File: src/rtl/ychg_sequencer.sv
// ychg_sequencer: walks the change-record SRAM and feeds one record at a time
// to the update-Y computation unit, with a per-record watchdog and progress
// counters.
module ychg_sequencer #(
    parameter int unsigned CHG_AW  = 11,
    parameter int unsigned TIMEOUT = 4095
) (
    input  logic              clock,
    input  logic              reset,
    // controller handshake
    input  logic              seq_start,
    input  logic [CHG_AW-1:0] seq_numChanges,
    // change-record SRAM
    output logic [CHG_AW-1:0] seq_chgMemAddr,
    output logic              seq_chgMemRd,
    input  logic [79:0]       seq_chgMemData,
    // computation unit
    output logic [15:0]       seq_chgRow,
    output logic [15:0]       seq_chgCol,
    output logic [23:0]       seq_chgReal,
    output logic [23:0]       seq_chgImg,
    output logic              seq_compEnable,
    input  logic              seq_dpDone,
    // status
    output logic              seq_busy,
    output logic              seq_allDone,
    output logic              seq_errTimeout,
    output logic [CHG_AW-1:0] seq_doneCount,
    output logic [CHG_AW-1:0] seq_skipCount
);

    localparam int unsigned       WD_W     = $clog2(TIMEOUT + 1);
    localparam logic [WD_W-1:0]   WD_LIMIT = WD_W'(TIMEOUT);
    localparam logic [CHG_AW-1:0] CNT_MAX  = '1;

    typedef enum logic [2:0] {
        S_IDLE      = 3'd0,
        S_FETCH     = 3'd1,
        S_WAIT_DATA = 3'd2,
        S_FIRE      = 3'd3,
        S_WAIT_DONE = 3'd4,
        S_NEXT      = 3'd5,
        S_FINISH    = 3'd6
    } state_t;

    state_t             r_state;
    logic [CHG_AW-1:0]  r_count;
    logic [CHG_AW-1:0]  r_index;
    logic [CHG_AW-1:0]  r_addr;
    logic               r_rd;
    logic [15:0]        r_row;
    logic [15:0]        r_col;
    logic [23:0]        r_real;
    logic [23:0]        r_img;
    logic               r_en;
    logic               r_busy;
    logic               r_all_done;
    logic               r_err;
    logic [CHG_AW-1:0]  r_done_cnt;
    logic [CHG_AW-1:0]  r_skip_cnt;
    logic [WD_W-1:0]    r_wd;

    logic               w_zero_rec;
    logic [CHG_AW-1:0]  w_index_inc;
    logic               w_last;
    logic [CHG_AW-1:0]  w_done_inc;
    logic [CHG_AW-1:0]  w_skip_inc;

    // Record classification and saturating counter increments
    assign w_zero_rec  = (seq_chgMemData[47:0] == 48'd0);
    assign w_index_inc = r_index + CHG_AW'(1);
    assign w_last      = (w_index_inc == r_count);
    assign w_done_inc  = (r_done_cnt == CNT_MAX) ? r_done_cnt : r_done_cnt + CHG_AW'(1);
    assign w_skip_inc  = (r_skip_cnt == CNT_MAX) ? r_skip_cnt : r_skip_cnt + CHG_AW'(1);

    // Sequencer FSM with registered outputs; strobes are set on entry to
    // the state that owns them so they line up with that state's cycle
    always_ff @(posedge clock or posedge reset) begin
        if (reset) begin
            r_state    <= S_IDLE;
            r_count    <= '0;
            r_index    <= '0;
            r_addr     <= '0;
            r_rd       <= 1'b0;
            r_row      <= '0;
            r_col      <= '0;
            r_real     <= '0;
            r_img      <= '0;
            r_en       <= 1'b0;
            r_busy     <= 1'b0;
            r_all_done <= 1'b0;
            r_err      <= 1'b0;
            r_done_cnt <= '0;
            r_skip_cnt <= '0;
            r_wd       <= '0;
        end else begin
            case (r_state)
                S_IDLE: begin
                    if (seq_start) begin
                        r_count    <= seq_numChanges;
                        r_index    <= '0;
                        r_done_cnt <= '0;
                        r_skip_cnt <= '0;
                        r_err      <= 1'b0;
                        r_busy     <= 1'b1;
                        if (seq_numChanges == '0) begin
                            r_all_done <= 1'b1;
                            r_state    <= S_FINISH;
                        end else begin
                            r_addr  <= '0;
                            r_rd    <= 1'b1;
                            r_state <= S_FETCH;
                        end
                    end
                end

                S_FETCH: begin
                    r_rd    <= 1'b0;
                    r_state <= S_WAIT_DATA;
                end

                S_WAIT_DATA: begin
                    // SRAM data is valid this cycle; hold it until next capture
                    r_row  <= seq_chgMemData[79:64];
                    r_col  <= seq_chgMemData[63:48];
                    r_real <= seq_chgMemData[47:24];
                    r_img  <= seq_chgMemData[23:0];
                    if (w_zero_rec) begin
                        r_skip_cnt <= w_skip_inc;
                        r_state    <= S_NEXT;
                    end else begin
                        r_en    <= 1'b1;
                        r_state <= S_FIRE;
                    end
                end

                S_FIRE: begin
                    r_en    <= 1'b0;
                    r_wd    <= '0;
                    r_state <= S_WAIT_DONE;
                end

                S_WAIT_DONE: begin
                    // done has priority over the watchdog in the limit cycle
                    if (seq_dpDone) begin
                        r_done_cnt <= w_done_inc;
                        r_state    <= S_NEXT;
                    end else if (r_wd == WD_LIMIT) begin
                        r_err      <= 1'b1;
                        r_all_done <= 1'b1;
                        r_state    <= S_FINISH;
                    end else begin
                        r_wd <= r_wd + WD_W'(1);
                    end
                end

                S_NEXT: begin
                    r_index <= w_index_inc;
                    if (w_last) begin
                        r_all_done <= 1'b1;
                        r_state    <= S_FINISH;
                    end else begin
                        r_addr  <= w_index_inc;
                        r_rd    <= 1'b1;
                        r_state <= S_FETCH;
                    end
                end

                S_FINISH: begin
                    r_all_done <= 1'b0;
                    r_busy     <= 1'b0;
                    r_state    <= S_IDLE;
                end

                default: begin
                    r_rd       <= 1'b0;
                    r_en       <= 1'b0;
                    r_all_done <= 1'b0;
                    r_busy     <= 1'b0;
                    r_state    <= S_IDLE;
                end
            endcase
        end
    end

    // Output mapping
    assign seq_chgMemAddr = r_addr;
    assign seq_chgMemRd   = r_rd;
    assign seq_chgRow     = r_row;
    assign seq_chgCol     = r_col;
    assign seq_chgReal    = r_real;
    assign seq_chgImg     = r_img;
    assign seq_compEnable = r_en;
    assign seq_busy       = r_busy;
    assign seq_allDone    = r_all_done;
    assign seq_errTimeout = r_err;
    assign seq_doneCount  = r_done_cnt;
    assign seq_skipCount  = r_skip_cnt;

endmodule

File: config.mk
export PLATFORM = ihp-sg13g2
export DESIGN_NAME = ychg_sequencer
export DESIGN_NICKNAME = d
export VERILOG_FILES = /design/src/rtl/ychg_sequencer.sv
export SDC_FILE = /design/constraint.sdc
export NUM_CORES = 1
export LEC_CHECK = 0
export BUFFER_PORTS_ARGS = -buffer_cell sg13g2_buf_4
export CAP_MARGIN = 20
export CORE_AREA = 35 35 202 205
export CTS_CLUSTER_DIAMETER = 60
export DETAILED_ROUTE_END_ITERATION = 8
export DIE_AREA = 0 0 237 240
export PLACE_DENSITY = 0.75
export SKIP_CTS_REPAIR_TIMING = 1
export SLEW_MARGIN = 20
export SYNTH_ARGS = -nofsm -noshare
export SYNTH_HDL_FRONTEND = slang
export SYNTH_SLANG_ARGS = --single-unit
File: constraint.sdc
create_clock -name clock -period 4.33 [get_ports clock]
set_input_delay 0.2165 -clock clock [delete_from_list [all_inputs] [get_ports clock]]
set_output_delay 0.2165 -clock clock [all_outputs]
set_load 0.1 [all_outputs]
Word level (Yosys, flattened, before mapping)
Index checks and enable logic that the tools add are counted.

operators by class
  reductions and logical operators = 23
  $add $sub $neg = 4
  bitwise gates (word level) = 4
  eq/ne operators = 24
  mux-type cells = 38

operators with widths
  cell                                                  count
  2-to-1 mux 11 bit                                     8
  case mux 11 bit (2 select lines)                      4
  zero test 48 bit                                      1
  adder 11 x 1 -> 11 bit (second input constant)        3
  != test 2 bit (second input constant)                 13
  2-to-1 mux 12 bit                                     2
  case mux 12 bit (2 select lines)                      1
  equality test 11 bit (second input constant)          2
  AND reduction 4 bit                                   5
  2-to-1 mux 3 bit                                      6
  case mux 3 bit (6 select lines)                       1
  adder 12 x 1 -> 12 bit (second input constant)        1
  equality test 12 bit (second input constant)          1
  equality test 11 bit                                  1
  zero test 11 bit                                      1
  2-to-1 mux 1 bit                                      11
  AND reduction 2 bit                                   5
  OR reduction 5 bit                                    2
  equality test 3 bit (second input constant)           3
  nonzero test 2 bit                                    4
  equality test 3 x 2 -> 1 bit (second input constant)  2
  case mux 1 bit (2 select lines)                       3
  AND reduction 6 bit                                   1
  inverter 1 bit                                        4
  other kinds (8)                                       8

word-level totals
  input bits = 95
  register bits = 155
  logic and storage cells = 109

Longest topological paths before layout
Gate-level depths: netlist (run 1).

  depth in word-level cells = 4
  mapped depth = 10

Worst setup path before layout (run 1)
OpenSTA, ideal clock, no wires.

  path type = reg-to-reg
  start point = register r_done_cnt[0] (netlist: seq_doneCount[0])
  end point = register r_done_cnt[1] (netlist: seq_doneCount[1])
  library setup time = 138 ps
  clock period less this slack = 1792 ps
  cell stages (with the launch flop) = 11
  data arrival time = 1654 ps
  path buffers = 3
  slack = 2538 ps
  cell sequence = dfrbpq_1 -> buf_1 -> and3_1 -> buf_1 -> and4_1 -> nand2_1 -> or2_1 -> o21ai_1 -> buf_1 -> o21ai_1 -> o21ai_1

on the way
  cells in the longest elaborated chain, start to end = 4
  elaborated cells on any way between the ends = 7
  those cells by class = 1 x add/sub; 2 x eq/ne; 3 x mux; 1 x reduce/logical

ends and longest elaborated chain
  what                              line  RTL
  start: declaration                59    logic [CHG_AW-1:0] r_done_cnt;
  start signal: assignment          146   r_done_cnt <= w_done_inc;
  adder 11 x 1 -> 11 bit            73    assign w_done_inc = (r_done_cnt == CNT_MAX) ? r_done_cnt : r_done_cnt + CHG_AW'(1);
  2-to-1 mux 11 bit                 73
  2-to-1 mux 11 bit                 145   if (seq_dpDone) begin
  case mux 11 bit (2 select lines)  97    case (r_state)

Several ways; a longest one is shown, not always the timed one. The select of a mux whose other input is x is not followed.
A chain may end at the register's enable or synchronous reset.

Worst setup path after layout (run 1)
  start point = register r_index[1]
  end point = register r_addr[4] (netlist: seq_chgMemAddr[4])

on the way
  cells in the longest elaborated chain, start to end = 4
  elaborated cells on any way between the ends = 6
  those cells by class = 1 x add/sub; 2 x eq/ne; 2 x mux; 1 x reduce/logical

ends and longest elaborated chain
  what                                  line  RTL
  start: declaration                    48    logic [CHG_AW-1:0] r_index;
  start signal: assignment              158   r_index <= w_index_inc;
  adder 11 x 1 -> 11 bit *              71    assign w_index_inc = r_index + CHG_AW'(1);
  equality test 11 bit                  72    assign w_last = (w_index_inc == r_count);
  != test 2 bit (no source line)        n/a
  AND reduction 4 bit (no source line)  n/a
  end signal: assignment                163   r_addr <= w_index_inc;
  end: declaration                      49    logic [CHG_AW-1:0] r_addr;

Every way passes the cells marked *; elsewhere a longest branch is shown, timed or not. The select of a mux whose other input is x is not followed.

==> reports/qor.yml, run 1 <==
tightest_slew_ns: 0.326
critical_path.startpoint: "r_index[1]$_DFFE_PP0P_"
rsz0062_at_grt: "false"
drc: 0
grt_overflow: 0
timing.rr.end: "seq_chgMemAddr[4]$_DFFE_PP0P_"
start_util: 0.483
ys.flop_type: "dfrbpq_1"
placementRows: 44
slew_headroom: 0.870
synth.top_cell.area_share: 0.568
power_density_nw_per_um2: 409
totalWireLength_um: 33200
busiest_layer: "Metal2"
violations: "fanout limit"
drtIter0Drc: 343
n_antenna_cell: 0
routed_via_density: 6.20
fin_worst_skew_ns: 0.00743
crit_path_max_fanout: 8
post-route-period-util: 0.445
cts_tree: "built"
p_leak_uw: 0.769
outcome: "complete, but fails checks"
clk_path_buf_depth: 3
use_metal2: 0.165
ys_top_cells_by_area: "dfrbpq_1, mux2_1, o21ai_1"
clk_latency_ns: 0.37
layout_common_cells: "buf_4, dfrbpq_1, mux2_1, o21ai_1, buf_1"
die_x_um: 237
syn-num-nets: 784
grt_util_metal3: 0.135
synth_area_um2: 13400
hold_ws_ns: 0.0377
finalNonFillerCells: 970
pre_cts_ws_ns: 2.46
synth_cells: 689
gr-usage-all-layers: 0.0745
place_hpwl_um: 26800
ys_seq_area_frac: 0.568
critPathLaunchType: "register"
finalHoldViolCount: 0
min_path_type: "input pin to register"
drive_gt1_frac: 0.274
synth.distinct_cells: 30
path_class: "register to register"
ys_ff_latch: 155
die_y_um: 240
cts_buffers: 49
grt_max_degree: 17
fin_nets: 1062
crit_path_end: "seq_chgMemAddr[4]$_DFFE_PP0P_"
ys_warn_count: 1
core_um2: 27700
maxSlewViolCount: 0
required_ns: 4.57
synth_top_cell_by_area: "dfrbpq_1"
dpl.cell_count: 916
grt_pass1_wl_um: 47400
ir_drop_mv: 4.50
grt_pass1_vias: 6243
timing.rr.start: "r_index[1]$_DFFE_PP0P_"
drv_fanout: 1
r2r_slack_ns: 2.40
grt_antenna_before_repair: 0
h-tree-depth: 5
crit_path_end_kind: "register"
tapCellCount: 0
cp.arrival_ns: 2.17
clock-sinks: 155
finalWorstSetupSlack_ns: 2.40
clock_tree.root_cell: "buf_8"
gp_congestion: 0.621
tns_ns: 0
maxCapViolations: 0
clk_pin_slew_ns: 0.03
r2r_cells: 9
dr.pass1.iters: 4
io_pins: 213
area_delta_synth_final_pct: 34.6
layout_commonest_cell: "buf_4"
ant_nets: 0
wire_per_inst_um: 34.2
fmax_mhz: 519
setup_viol: 0
period_minus_slack_ns: 1.93
portBuffers: 212
synth.avg_cell_area_um2: 19.4
grtUsagemetal4: 0.000226
num_vias: 6018
dieArea_um2: 56900
==> cell usage after synthesis (10+ instances only) <==
library cell	n
buf_1	33
nor4_1	18
dfrbpq_1	155
xnor2_1	13
a21o_1	12
o21ai_1	90
nand3_1	24
nand2_1	42
inv_1	30
and2_1	18
a21oi_1	19
nor3_1	12
nand2b_1	12
mux2_1	95
nand4_1	10
nor2_1	48
==> critical path, cell delays in order, from the launching register on <==
cell and delay, ns:
dfrbpq_1 0.23, nand3_1 0.22, buf_1 0.17, nor3_2 0.25, nand3_1 0.13, o21ai_1 0.09
nor3_2 0.09, a221oi_1 0.29, buf_1 0.24, o21ai_1 0.09
==> state kept, by name, indices dropped and copies added (netlist names), 12 cells and up <==
name and count:
seq_chgImg 24, seq_chgRow 16, seq_chgCol 16, seq_chgReal 24, r_wd 12
==> metal layers <==
metal	up-vias	wire length [µm]
Metal1	3091	-
Metal2	2868	16000
Metal3	57	16800
Metal4	2	391
Metal5	-	4
==> cells by family after synthesis <==
| logic type | after synthesis | share of synthesized area |
|---|---|---|
| AND/OR/NAND/NOR | 212 | 0.141 |
| flip-flops | 155 | 0.568 |
| AO/OA/AOI/OAI | 132 | 0.0962 |
| multiplexers | 95 | 0.129 |
| buffers and inverters | 75 | 0.0437 |
| XOR/XNOR | 20 | 0.0217 |
==> report_power, final <==
group          internal, µW  total (µW)  switching (µW)
clock network          1100        1590             494
logic                   908        2930            2020
registers              2630        2850             212
==> how the worst min path moves through the flow <==
stage | cells after the start | startpoint | endpoint | slack (ns)
floorplan | 2 | r_wd[11]$_DFFE_PP0P_ | r_wd[11]$_DFFE_PP0P_ | 0.26
global placement | 2 | seq_busy$_DFFE_PP0P_ | seq_busy$_DFFE_PP0P_ | 0.28
detailed placement | 2 | seq_compEnable$_DFFE_PP0P_ | seq_compEnable$_DFFE_PP0P_ | 0.28
CTS | 2 | seq_chgMemData[0] | seq_chgImg[0]$_DFFE_PP0P_ | 0.02
global route | 2 | seq_chgMemData[50] | seq_chgCol[2]$_DFFE_PP0P_ | 0.007
finish | 2 | seq_chgMemData[56] | seq_chgCol[8]$_DFFE_PP0P_ | 0.04
==> metrics by stage <==
stage	utilization	cell area [µm²]	power, µW
global placement	0.594	16500	5770
finish	0.649	18000	7370
CTS	0.649	18000	7390
global route	0.649	18000	7610
detailed placement	0.594	16500	5780
floorplan	-	13400	4970
==> area by class of cell <==
class / count / area (µm²)
clock buffer: 49 / 1500
fill: 1292 / 9710
timing repair buffer: 272 / 3510
sequential: 155 / 7590
clock inverter: 5 / 27.2
inverter: 30 / 163
multi-input combinational: 459 / 5190
No activity file was read; power rests on OpenSTA's default activity.
==> run 2: changes to the inputs <==
Clock period 4.33 ns to 2 ns, I/O delays scaled along.
==> reports/qor.yml, run 2 (synthesis results as in run 1) <==
ir_drop_mv: 15.1
dr.pass1.iters: 4
drtIter0Drc: 312
violations: "fanout limit"
maxSlewViolCount: 0
grtUsagemetal4: 0.000828
finalHoldViolCount: 0
totalWireLength_um: 39200
p_leak_uw: 0.719
grt_util_metal3: 0.135
min_path_type: "input pin to register"
crit_top_cell: "o21ai_1"
r2r_cells: 8
rsz0062_at_grt: "false"
hp-start: "seq_start"
ant_nets: 0
fin_area_um2: 19600
grt_overflow: 0
hold_end: "r_state[2]$_DFFE_PP0P_"
r2r_slack_ns: 0.24
n_antenna_cell: 0
post-route-period-util: 0.883
fillCellCount: 1109
crit_path_end_kind: "register"
grt_antenna_before_repair: 0
h-tree-depth: 5
cp_top_family: "simple AND/OR/NAND/NOR gates"
hold_ws_ns: 0.0608
fin_worst_skew_ns: 0.0130
period_minus_slack_ns: 1.77
placementRows: 44
gr-usage-all-layers: 0.0750
portBuffers: 212
timing.rr.start: "r_index[2]$_DFFE_PP0P_"
num_vias: 6782
min_path_cells: 5
use_metal2: 0.167
clk_path_buf_depth: 3
drc: 0
io_pins: 213
dieArea_um2: 56900
path_cells: "dlygate4sd3_1 -> buf_4 -> nor4_1 -> nand4_1 -> nor3_1 -> nand3_1 -> and2_1 -> o21ai_1 -> o21ai_1"
area_delta_synth_final_pct: 46.5
layout_commonest_cell: "buf_4"
tns_ns: 0
tightest_slew_ns: 0.373
cpPeakStageDelay_ns: 0.38
core_um2: 27700
clk_pin_slew_ns: 0.02
cts_buffers: 49
path_buf_inv: 2
wire_per_inst_um: 36.6
gp_congestion: 0.623
tapCellCount: 0
busiest_layer: "Metal2"
critPathLaunchType: "input pin"
grt_max_degree: 17
fmax_mhz: 566
maxCapViolations: 0
clk_latency_ns: 0.37
clock-sinks: 155
outcome: "complete, but fails checks"
fin_nets: 1163
timing.rr.end: "seq_chgMemAddr[0]$_DFFE_PP0P_"
start_util: 0.483
crit_path_max_fanout: 7
grt_pass1_vias: 6255
die_y_um: 240
slew_headroom: 0.851
critPathSlowestCell: "dlygate4sd3_1"
power_density_nw_per_um2: 835
required_ns: 2.25
setup_viol: 0
drv_fanout: 1
grt_pass1_wl_um: 47500
place_hpwl_um: 26800
routed_via_density: 6.33
dpl_cell_area_um2: 16500
cts_tree: "built"
drive_gt1_frac: 0.258
path_class: "input pin to register"
die_x_um: 237
cp.arrival_ns: 2.01
layout_common_cells: "buf_4, dfrbpq_1, mux2_1, dlygate4sd3_1, o21ai_1"
clock_tree.root_cell: "buf_8"
==> run 2: changes by cell type in the layout (fill, tap and decap cells not counted) <==
cell / delta
buf_2: +9
buf_1: -1
inv_2: +1
inv_1: -1
dlygate4sd3_1: +93
==> run 2: cell type report <==
cell class / instances / area, µm² / share of cell area
clock buffers: 49 / 1500 / 0.0768
clock inverters: 5 / 27.2 / 0.00139
inverters: 30 / 165 / 0.00843
multi-input cells: 459 / 5190 / 0.265
flip-flops and latches: 155 / 7590 / 0.388
repair buffers: 373 / 5110 / 0.261
==> run 2: worst max-delay path by stage <==
stage / from / end / slack, ns / cells after the start
global route: r_index[2]$_DFFE_PP0P_ / seq_chgMemAddr[0]$_DFFE_PP0P_ / 0.07 / 8
detailed placement: r_index[2]$_DFFE_PP0P_ / seq_chgMemAddr[0]$_DFFE_PP0P_ / 0.26 / 8
finish: seq_chgMemData[26] / seq_skipCount[2]$_DFFE_PP0P_ / 0.23 / 9
floorplan: seq_doneCount[0]$_DFFE_PP0P_ / seq_doneCount[1]$_DFFE_PP0P_ / 0.21 / 10
global placement: r_wd[1]$_DFFE_PP0P_ / r_wd[5]$_DFFE_PP0P_ / 0.32 / 8
CTS: r_index[2]$_DFFE_PP0P_ / seq_chgMemAddr[0]$_DFFE_PP0P_ / 0.26 / 8
==> run 2: through the flow <==
step | cells | utilization | setup WS (ns) | total power [µW]
floorplan | 689 | - | 0.208 | 10700
global placement | 924 | 0.597 | 0.319 | 12500
detailed placement | 924 | 0.597 | 0.256 | 12600
CTS | 978 | 0.652 | 0.258 | 16000
global route | 1071 | 0.707 | 0.0737 | 16900
finish | 1071 | 0.707 | 0.234 | 16400
==> run 2: layer usage <==
metal,wire (µm),part of all wire,vias to the layer above
Metal1,-,-,3301
Metal2,19400,0.49,3302
Metal3,18700,0.48,177
Metal4,1060,0.027,2
Metal5,23,0.00059,-
==> run 2: where the power goes <==
part	internal [µW]	switching (µW)
clock network	2380	1110
registers	5700	540
logic	2080	4540
==> run 2: worst register-to-register path, stage by stage, from the launching register on <==
cell and delay, ns:
dfrbpq_1 0.22, and3_1 0.23, nand3_1 0.20, xor2_1 0.15, o21ai_1 0.15, nor3_2 0.08
a221oi_1 0.34, buf_2 0.21, o21ai_1 0.07
==> run 3: changes to the inputs <==
Settings changed: CORE_AREA 35 35 202 205 to 35 35 232 235, DIE_AREA 0 0 237 240 to 0 0 267 270, GPL_ROUTABILITY_DRIVEN set to 0, PLACE_DENSITY 0.75 to unset.
==> reports/qor.yml, run 3 (synthesis results as in run 1) <==
fmax_mhz: 562
drc: 0
rsz0062_at_grt: "false"
min_path_type: "input pin to register"
fin_worst_skew_ns: 0.0129
critical_path.startpoint: "r_index[0]$_DFFE_PP0P_"
n_antenna_cell: 0
tns_ns: 0
drtIter0Drc: 322
path_class: "register to register"
finalWorstSetupSlack_ns: 0.220
clock_tree.root_cell: "buf_8"
hp-start: "seq_start"
totalWireLength_um: 37000
fillCellCount: 2073
cts_tree: "built"
clk_path_buf_depth: 3
crit_path_max_fanout: 8
internal_power_uw: 10200
grt_max_degree: 17
cts_buffers: 49
seqCellArea_um2: 7590
postLayoutCoreUtil: 0.507
maxSlewViolCount: 0
layout_common_cells: "buf_4, dfrbpq_1, mux2_1, dlygate4sd3_1, o21ai_1"
timing.rr.start: "r_index[0]$_DFFE_PP0P_"
outcome: "complete, but fails checks"
routed_via_density: 5.99
dr.pass1.iters: 4
gr-usage-all-layers: 0.0619
p_seq_frac: 0.383
violations: "fanout limit"
clock-sinks: 155
drive_gt1_frac: 0.252
grt_pass1_vias: 6350
hold_ws_ns: 0.0464
start_util: 0.346
drv_fanout: 1
p_total_uw: 16200
place_hpwl_um: 27700
die_y_um: 270
power_density_nw_per_um2: 823
grt_pass1_wl_um: 49600
area_delta_synth_final_pct: 46.7
setup_viol: 0
wire_per_inst_um: 34.3
layout_commonest_cell: "buf_4"
critPathLaunchType: "register"
core_um2: 38700
maxCapViolations: 0
clk_pin_slew_ns: 0.03
slew_headroom: 0.869
pwr-share-clk: 0.215
switchingPower_uw: 5990
grt_antenna_before_repair: 0
portBuffers: 212
p_comb_frac: 0.402
io_pins: 213
p_sw_frac: 0.371
clk_latency_ns: 0.37
ir_drop_mv: 22.7
placementRows: 52
tapCellCount: 0
post-route-period-util: 0.890
pre_cts_ws_ns: 0.242
grt_overflow: 0
fin_nets: 1169
tightest_slew_ns: 0.329
cp.arrival_ns: 2.02
finalHoldViolCount: 0
multi_input_area_um2: 5190
required_ns: 2.24
period_minus_slack_ns: 1.78
crit_path_end_kind: "register"
die_x_um: 267
ant_nets: 0
p_leak_uw: 1.38
dieArea_um2: 72100
num_vias: 6453
h-tree-depth: 5
[run 3: cell count changes in the layout (fill, tap and decap cells not counted), sizes merged]
cell | before | now
buf | 329 | 336
dlygate4sd3 | 93 | 92
[run 3: per-layer routing]
layer   vias to the layer above  routed length [µm]  global-route usage
Metal5                        -                  45                   0
Metal4                        4                 500                   0
Metal3                       85               15500               0.100
Metal2                     3042               20900               0.153
Metal1                     3322                   -                   -
[run 3: power by group through the flow]
stage	combinational [µW]	sequential (µW)	clock, µW
detailed placement	6350	6210	0
global placement	6350	6180	0
CTS	6390	6180	3520
floorplan	1620	9100	0
finish	6490	6180	3480
global route	6760	6280	3680
[run 3: final timing paths]
check,endpoint,slack [ns],depth (start not counted)
setup / recovery,seq_chgMemAddr[8]$_DFFE_PP0P_,0.22,8
hold / removal,r_state[2]$_DFFE_PP0P_,0.05,5
setup reg to reg,seq_chgMemAddr[8]$_DFFE_PP0P_,0.22,8
hold reg to reg,seq_errTimeout$_DFFE_PP0P_,0.29,2
max in group asynchronous,seq_chgImg[12]$_DFFE_PP0P_,1.36,5
min in group asynchronous,r_index[8]$_DFFE_PP0P_,0.13,3
[run 3: layout make-up]
type,instances,share of cell area
Sequential cell,155,0.387
Timing Repair Buffer,379,0.262
Multi-Input combinational cell,459,0.265
Clock buffer,49,0.0767
Clock inverter,5,0.00139
Inverter,30,0.00842
[run 3: critical path, stage by stage (launching register included)]
cell and delay [ns]:
dfrbpq_1 0.23, and3_1 0.23, nand3_1 0.20, xor2_1 0.16, o21ai_1 0.15, nor3_2 0.08, a221oi_1 0.29, buf_1 0.24
o21ai_1 0.09
[run 3: metrics by stage]
step	std cells	cell area [µm²]
after floorplan	689	13400
after global placement	931	16600
after detailed placement	931	16600
after CTS	985	18100
after global routing	1077	19600
final	1077	19600
